===== src/rtl/alu_arbiter_pkg.sv =====
// Shared types and constants for the two-port ALU arbiter.
// Opcodes, FSM states and the registered control/flag bundles.
package alu_arbiter_pkg;

    localparam int REG_MSB = 31;

    localparam logic [2:0] ADD_ALU = 3'd0;
    localparam logic [2:0] SUB_ALU = 3'd1;
    localparam logic [2:0] OR_ALU  = 3'd2;
    localparam logic [2:0] AND_ALU = 3'd3;
    localparam logic [2:0] NOT_ALU = 3'd4;
    localparam logic [2:0] XOR_ALU = 3'd5;

    typedef enum logic [1:0] {
        ARB_IDLE = 2'd0,
        ARB_EXEC = 2'd1,
        ARB_RESP = 2'd2
    } arb_state_e;

    typedef struct packed {
        logic       port;
        logic [2:0] operation;
    } op_ctl_t;

    typedef struct packed {
        logic c;
        logic z;
        logic n;
        logic v;
    } flags_t;

    function automatic logic op_legal(input logic [2:0] op);
        return op <= XOR_ALU;
    endfunction

    // Only arithmetic ops produce meaningful carry/overflow.
    function automatic logic op_arith(input logic [2:0] op);
        return (op == ADD_ALU) || (op == SUB_ALU);
    endfunction

endpackage


===== src/rtl/alu_arbiter_if.sv =====
// Per-port request/response channel between a requester and the arbiter.
// master = requester side, slave = arbiter side.
interface alu_arbiter_if #(
    parameter int REG_W = 32
);
    logic             req_valid;
    logic             req_ready;
    logic [REG_W-1:0] req_op1;
    logic [REG_W-1:0] req_op2;
    logic [2:0]       req_operation;

    logic             rsp_valid;
    logic             rsp_ready;
    logic [REG_W-1:0] rsp_res;
    logic [3:0]       rsp_flags;
    logic             rsp_err;

    modport master (
        output req_valid,
        output req_op1,
        output req_op2,
        output req_operation,
        output rsp_ready,
        input  req_ready,
        input  rsp_valid,
        input  rsp_res,
        input  rsp_flags,
        input  rsp_err
    );

    modport slave (
        input  req_valid,
        input  req_op1,
        input  req_op2,
        input  req_operation,
        input  rsp_ready,
        output req_ready,
        output rsp_valid,
        output rsp_res,
        output rsp_flags,
        output rsp_err
    );

endinterface


===== src/rtl/alu_rr_pick.sv =====
// Two-way round-robin picker; on a tie the port that did not win last time
// is chosen. Purely combinational.
module alu_rr_pick (
    input  logic [1:0] valid,
    input  logic       last_grant,
    output logic       grant,
    output logic       any
);

    always_comb begin
        any   = |valid;
        grant = ~last_grant;
        unique case (valid)
            2'b01:   grant = 1'b0;
            2'b10:   grant = 1'b1;
            2'b11:   grant = ~last_grant;
            default: grant = ~last_grant;
        endcase
    end

endmodule


===== src/rtl/alu_arbiter.sv =====
// Shares one combinational ALU between two requesters with round-robin grants.
// Operands are registered before the ALU and results after it; one op in flight.
module alu_arbiter
    import alu_arbiter_pkg::*;
#(
    parameter int REG_W = REG_MSB + 1
) (
    input  logic             clk,
    input  logic             reset,

    alu_arbiter_if.slave     p0,
    alu_arbiter_if.slave     p1,

    output logic [REG_W-1:0] alu_op1,
    output logic [REG_W-1:0] alu_op2,
    output logic [2:0]       alu_operation,
    output logic             alu_enable,
    output logic             alu_reset,
    input  logic [REG_W-1:0] alu_res,
    input  logic             alu_C,
    input  logic             alu_Z,
    input  logic             alu_N,
    input  logic             alu_V
);

    arb_state_e       state;
    arb_state_e       state_nx;
    logic             last_grant;

    logic [REG_W-1:0] op1_q;
    logic [REG_W-1:0] op2_q;
    op_ctl_t          ctl_q;

    logic [REG_W-1:0] res_q;
    flags_t           flags_q;
    logic             err_q;

    logic             grant;
    logic             any;
    logic             accept;
    logic             done;
    logic             legal;
    logic             arith;
    logic             rsp_rdy_sel;
    logic [1:0]       rsp_v;

    alu_rr_pick u_pick (
        .valid      ({p1.req_valid, p0.req_valid}),
        .last_grant (last_grant),
        .grant      (grant),
        .any        (any)
    );

    assign legal       = op_legal(ctl_q.operation);
    assign arith       = op_arith(ctl_q.operation);
    assign rsp_rdy_sel = ctl_q.port ? p1.rsp_ready : p0.rsp_ready;

    always_comb begin
        state_nx = state;
        accept   = 1'b0;
        done     = 1'b0;
        unique case (state)
            ARB_IDLE: begin
                if (any) begin
                    accept   = 1'b1;
                    state_nx = ARB_EXEC;
                end
            end
            ARB_EXEC: begin
                state_nx = ARB_RESP;
            end
            ARB_RESP: begin
                if (rsp_rdy_sel) begin
                    done     = 1'b1;
                    state_nx = ARB_IDLE;
                end
            end
            default: begin
                state_nx = ARB_IDLE;
            end
        endcase
    end

    always_ff @(posedge clk) begin
        if (reset) begin
            state      <= ARB_IDLE;
            last_grant <= 1'b1;
            op1_q      <= '0;
            op2_q      <= '0;
            ctl_q      <= '0;
            res_q      <= '0;
            flags_q    <= '0;
            err_q      <= 1'b0;
        end else begin
            state <= state_nx;
            if (accept) begin
                op1_q           <= grant ? p1.req_op1 : p0.req_op1;
                op2_q           <= grant ? p1.req_op2 : p0.req_op2;
                ctl_q.port      <= grant;
                ctl_q.operation <= grant ? p1.req_operation
                                         : p0.req_operation;
            end
            // Stale carry/overflow from the ALU is masked for logic ops.
            if (state == ARB_EXEC) begin
                if (legal) begin
                    res_q     <= alu_res;
                    flags_q.c <= arith & alu_C;
                    flags_q.z <= alu_Z;
                    flags_q.n <= alu_N;
                    flags_q.v <= arith & alu_V;
                    err_q     <= 1'b0;
                end else begin
                    res_q   <= '0;
                    flags_q <= '0;
                    err_q   <= 1'b1;
                end
            end
            if (done) begin
                last_grant <= ctl_q.port;
            end
        end
    end

    assign rsp_v[0] = (state == ARB_RESP) & ~ctl_q.port;
    assign rsp_v[1] = (state == ARB_RESP) &  ctl_q.port;

    assign p0.req_ready = (state == ARB_IDLE) & ~reset & ~grant;
    assign p1.req_ready = (state == ARB_IDLE) & ~reset &  grant;

    assign p0.rsp_valid = rsp_v[0];
    assign p0.rsp_res   = rsp_v[0] ? res_q : '0;
    assign p0.rsp_flags = rsp_v[0] ? flags_q : 4'b0000;
    assign p0.rsp_err   = rsp_v[0] & err_q;

    assign p1.rsp_valid = rsp_v[1];
    assign p1.rsp_res   = rsp_v[1] ? res_q : '0;
    assign p1.rsp_flags = rsp_v[1] ? flags_q : 4'b0000;
    assign p1.rsp_err   = rsp_v[1] & err_q;

    assign alu_op1       = op1_q;
    assign alu_op2       = op2_q;
    assign alu_operation = ctl_q.operation;
    assign alu_enable    = (state == ARB_EXEC) & legal;
    assign alu_reset     = reset;

endmodule


===== src/flat_wrapper.sv =====
// flat-port wrapper written by rule: the top's interface ports become plain ports
module alu_arbiter_flat import alu_arbiter_pkg::*;
#(
    parameter int REG_W = REG_MSB + 1
)
  (clk, reset, alu_op1, alu_op2, alu_operation, alu_enable, alu_reset, alu_res, alu_C, alu_Z, alu_N, alu_V, p0_req_valid, p0_req_op1, p0_req_op2, p0_req_operation, p0_rsp_ready, p0_req_ready, p0_rsp_valid, p0_rsp_res, p0_rsp_flags, p0_rsp_err, p1_req_valid, p1_req_op1, p1_req_op2, p1_req_operation, p1_rsp_ready, p1_req_ready, p1_rsp_valid, p1_rsp_res, p1_rsp_flags, p1_rsp_err);
  alu_arbiter_if #(.REG_W(REG_W)) p0_i ();
  alu_arbiter_if #(.REG_W(REG_W)) p1_i ();
  input  logic clk;
  input  logic reset;
  output logic [REG_W-1:0] alu_op1;
  output logic [REG_W-1:0] alu_op2;
  output logic [2:0] alu_operation;
  output logic alu_enable;
  output logic alu_reset;
  input  logic [REG_W-1:0] alu_res;
  input  logic alu_C;
  input  logic alu_Z;
  input  logic alu_N;
  input  logic alu_V;
  input wire logic [$bits(p0_i.req_valid)-1:0] p0_req_valid;
  input wire logic [$bits(p0_i.req_op1)-1:0] p0_req_op1;
  input wire logic [$bits(p0_i.req_op2)-1:0] p0_req_op2;
  input wire logic [$bits(p0_i.req_operation)-1:0] p0_req_operation;
  input wire logic [$bits(p0_i.rsp_ready)-1:0] p0_rsp_ready;
  output wire logic [$bits(p0_i.req_ready)-1:0] p0_req_ready;
  output wire logic [$bits(p0_i.rsp_valid)-1:0] p0_rsp_valid;
  output wire logic [$bits(p0_i.rsp_res)-1:0] p0_rsp_res;
  output wire logic [$bits(p0_i.rsp_flags)-1:0] p0_rsp_flags;
  output wire logic [$bits(p0_i.rsp_err)-1:0] p0_rsp_err;
  input wire logic [$bits(p1_i.req_valid)-1:0] p1_req_valid;
  input wire logic [$bits(p1_i.req_op1)-1:0] p1_req_op1;
  input wire logic [$bits(p1_i.req_op2)-1:0] p1_req_op2;
  input wire logic [$bits(p1_i.req_operation)-1:0] p1_req_operation;
  input wire logic [$bits(p1_i.rsp_ready)-1:0] p1_rsp_ready;
  output wire logic [$bits(p1_i.req_ready)-1:0] p1_req_ready;
  output wire logic [$bits(p1_i.rsp_valid)-1:0] p1_rsp_valid;
  output wire logic [$bits(p1_i.rsp_res)-1:0] p1_rsp_res;
  output wire logic [$bits(p1_i.rsp_flags)-1:0] p1_rsp_flags;
  output wire logic [$bits(p1_i.rsp_err)-1:0] p1_rsp_err;
  assign p0_i.req_valid = p0_req_valid;
  assign p0_i.req_op1 = p0_req_op1;
  assign p0_i.req_op2 = p0_req_op2;
  assign p0_i.req_operation = p0_req_operation;
  assign p0_i.rsp_ready = p0_rsp_ready;
  assign p0_req_ready = p0_i.req_ready;
  assign p0_rsp_valid = p0_i.rsp_valid;
  assign p0_rsp_res = p0_i.rsp_res;
  assign p0_rsp_flags = p0_i.rsp_flags;
  assign p0_rsp_err = p0_i.rsp_err;
  assign p1_i.req_valid = p1_req_valid;
  assign p1_i.req_op1 = p1_req_op1;
  assign p1_i.req_op2 = p1_req_op2;
  assign p1_i.req_operation = p1_req_operation;
  assign p1_i.rsp_ready = p1_rsp_ready;
  assign p1_req_ready = p1_i.req_ready;
  assign p1_rsp_valid = p1_i.rsp_valid;
  assign p1_rsp_res = p1_i.rsp_res;
  assign p1_rsp_flags = p1_i.rsp_flags;
  assign p1_rsp_err = p1_i.rsp_err;
  alu_arbiter #(.REG_W(REG_W)) u_core (.clk(clk), .reset(reset), .p0(p0_i), .p1(p1_i), .alu_op1(alu_op1), .alu_op2(alu_op2), .alu_operation(alu_operation), .alu_enable(alu_enable), .alu_reset(alu_reset), .alu_res(alu_res), .alu_C(alu_C), .alu_Z(alu_Z), .alu_N(alu_N), .alu_V(alu_V));
endmodule

===== config.mk =====
export PLATFORM = asap7
export DESIGN_NAME = alu_arbiter_flat
export DESIGN_NICKNAME = d
export VERILOG_FILES = /design/src/rtl/alu_arbiter_pkg.sv /design/src/rtl/alu_arbiter_if.sv /design/src/rtl/alu_rr_pick.sv /design/src/rtl/alu_arbiter.sv /design/src/flat_wrapper.sv
export SDC_FILE = /design/constraint.sdc
export NUM_CORES = 1
export LEC_CHECK = 0
export BUFFER_PORTS_ARGS = -buffer_cell BUFx3_ASAP7_75t_R
export CORE_MARGIN = 0.5
export CORE_UTILIZATION = 48
export CORNER = BC
export CTS_BUF_LIST = BUFx16f_ASAP7_75t_R
export DETAILED_ROUTE_END_ITERATION = 12
export GPL_ROUTABILITY_DRIVEN = 0
export PLACE_DENSITY = 0.91
export SETUP_SLACK_MARGIN = 15.0
export SKIP_LAST_GASP = 1
export SYNTH_ARGS = -nofsm -noshare
export SYNTH_HDL_FRONTEND = slang
export SYNTH_SLANG_ARGS = --single-unit

===== constraint.sdc =====
# times in ps, capacitances in fF
create_clock -name clk -period 236 [get_ports clk]
set_input_delay 47.2 -clock clk [delete_from_list [all_inputs] [get_ports clk]]
set_output_delay 47.2 -clock clk [all_outputs]
set_load 2 [all_outputs]

==> run metrics <==
run status=complete, no violations; Setup Viol. Count Final=0; FP Rows=48; critical path fanouts, max=10; Tmin final=224 ps; part of the power in registers=between 30% and 40%; Vert. Die Dim=approximately 14 um; Synth Net Count=roughly 900; critical-path cell with the highest stage delay=DFFHQNx1; layer with the highest usage=M2; overall via count from detail_route=~7500; vias in the first global route=approximately 6800; ys flop type=DFFHQNx1; design internal power=1610 uW; Hold Buf Count CTS=0; max cap viols=0; complex-gate fraction of the synthesized area=roughly 9.9%; largest net degree at the start of global routing=about 80; M4 usage=6.11%; Tot GR Track Use=about 12%; TritonCTS Buffers=9; Worst slew margin=between 60% and 70%; fmax=around 4500 MHz; clock buffer depth=2; TritonCTS Sinks=around 110; mapped cell area=83.3 sq um; grt ovf=0; Worst VDD drop=0.00636 V; Crit. Startpoint=u_core.state[0]$_SDFFE_PP0P_; Post-layout nets=approximately 1200; clock insertion delay at the later pin of the skew report=about 38 ps; crit end category=primary output; number of diodes=0; Seq cells post-synth=about 110; Die X=14.2 um; # IOs=between 300 and 400; RSZ-0062 raised after global routing=yes; WP data required=about 190 ps; Worst-Margin Slew=127 ps; critical path cell sequence=INVx2 > OR3x2 > BUFx6f > NOR2x1 > BUFx3; pins over their slew limit=0; LEAKAGE=between 0.08 and 0.09 uW; Adder-Cell Fraction of Synth Area=0.315%; Vias/cell=between 6 and 7; Starting Density=roughly half; Reg-to-Reg Start=u_core.state[0]$_SDFFE_PP0P_; post-route antenna net violation count=0; period utilization=between 90% and 100%; M2 Usage GRT=between 20% and 30%; clock power share=29.7%; Hold Path Class=input pin to flop; slowest stage delay, CP=between 40 and 50 ps; Sequential Area=around 32 sq um; XOR/XNOR Fraction of Synth Area=0%; initial DRC count=160; WP data arrival=between 150 and 200 ps; Area growth syn-to-layout=39.7%; Yosys cell types=22; TNS Setup=0 ps; critical path class=flop to primary output; IO buf count=approximately 320; wire length per cell=between 1.5 and 2 um; Max H-tree Level=3; Final Skew=~3.3 ps; CORE AREA=around 170 sq um; number of fill cells=between 800 and 900; die area=around 200 sq um; DRC viols=0; fin util=68.4%; Hold Vio Cnt, Final=0; Seq/Total Area, Yosys=between 30 and 40%; Simple-Gate Fraction of Synth Area=slightly below 40%; GR Layer Usage M3=between 20 and 25%; number of synthesis warnings=1; Syn Area/Cell=0.115 sq um; hpwl dp=~1500 um; Routed WL=2110 um; area taken by multi-input logic gates=just over 40 sq um; hold_ws=between 20 and 25 ps; Root Buffer=BUFx16f; first-pass GRT wire length=~3100 um; Post-synth ARST share=0%; combinational power share=between 30% and 40%; Syn Inst Count=between 700 and 800; PwrDens=around 20000 nW/um^2; CTS clock-pin slew for the worst setup and hold paths=~11 ps; share of cells above drive strength 1=between 40% and 50%; largest family of logic cells by synthesized area=simple AND/OR/NAND/NOR gates; CTS tree=done; drt pass-1 iters=4; Sw Pwr=~670 uW; sw frac=between 20% and 30%; CP Launch Type=flop; Hold Crit Start=reset
[path summary, 6_finish.rpt]
path / end / slack, ps / depth (start not counted)
hold / removal: u_core.err_q$_SDFFE_PP0P_ / 21 / 2
hold reg to reg: u_core.alu_op1[28]$_SDFFE_PP0P_ / 46 / 2
setup / recovery: p1_rsp_res[2] / 12 / 5
setup reg to reg: u_core.alu_op2[23]$_SDFFE_PP0P_ / 20 / 7
[cells by family after synthesis]
logic type | count (synthesis)
AND/OR/NAND/NOR | 363
adder cells (fa/ha/maj) | 2
AO/OA/AOI/OAI | 74
flip-flops | 108
buffers and inverters | 179
[critical path, delay by kind of cell, from the launching register on]
family / cells / cell delay [ps]
flops: 1 / 42
simple gates: 2 / 46
buf+inv: 3 / 48
[metrics by stage]
step / area, sq um / cells / setup slack (ps) / total power, uW
2_1_floorplan: 83.3 / 726 / 43.7 / 1380
3_3_place_gp: 111 / 1090 / 41.6 / 1590
3_5_place_dp: 111 / 1090 / 39.0 / 1600
4_1_cts: 115 / 1110 / 13.1 / 2270
5_1_grt: 116 / 1118 / 6.48 / 2330
6_report: 116 / 1118 / 11.6 / 2280
[layout by cell type, fill, tap and decap left out]
master and count:
CKINVDCx5p33 1, BUFx16f 11, AO21x1 30, NAND2x2 1
MAJx2 1, AO22x1 34, AND2x2 35, MAJx3 1
OA211x2 4, AND3x1 46, INVx3 2, NOR2x1 42
DFFHQNx1 107, AND3x2 19, BUFx6f 9, INVx2 5
OR3x1 134, OA21x2 3, DFFHQNx2 1, NAND2x1 42
INVx1 108, OR3x2 1, AOI211x1 1, BUFx24 1
OAI21x1 2, BUFx12f 2, BUFx5 1, AND4x1 41
BUFx3 335, AND2x4 2
[layer usage]
layer	share of wire (%)	up-vias	wire, um
M1	-	2981	-
M2	33	3740	706
M3	44	615	930
M4	15	178	326
M5	7.0	0	148
M6	0	0	0
M7	0	-	0
[Yosys cell counts (14+ instances only)]
| library cell | number | share of area [%] |
|---|---|---|
| AND2x2 | 36 | 3.8 |
| AO22x1 | 34 | 5.4 |
| AO21x1 | 30 | 3.2 |
| AND4x1 | 41 | 5.0 |
| INVx1 | 109 | 5.7 |
| AND3x1 | 46 | 4.8 |
| BUFx2 | 47 | 4.1 |
| NAND2x1 | 43 | 4.5 |
| AND3x2 | 19 | 2.3 |
| OR3x1 | 135 | 14 |
| NOR2x1 | 42 | 4.4 |
| BUFx3 | 14 | 1.5 |
| DFFHQNx1 | 108 | 38 |
[area by class of cell]
type | instances | area share [%]
clock inverter | 6 | 0.539
multi-input combinational | 439 | 35.5
clock buffer | 10 | 2.76
timing repair buffer | 349 | 27.5
sequential | 108 | 27.1
inverter | 110 | 4.17
tap | 96 | 2.41
[power groups by stage]
stage               Combinational, uW  Sequential (uW)  Clock [uW]
finish                            722              878         676
global route                      750              882         697
floorplan                         491              892           0
global placement                  696              896           0
CTS                               710              879         678
detailed placement                699              898           0
[flip-flops by register name, indices dropped and copies added, names as in the netlist]
signal and flops:
u_core.res_q 32, u_core.last_grant 1, u_core.alu_op1 32, u_core.ctl_q 1, u_core.err_q 1, u_core.alu_operation 3
u_core.alu_op2 32, u_core.state 2, u_core.flags_q 4
[timing repair]
item / CTS / global route
setup buffers: 4 / 3
cloned: 0 / 5
resized for setup: 8 / 19
pin swaps: 1 / 2
endpoints found under the setup margin: 72 / 71
Note: power is estimated with default switching activity, not from simulation.
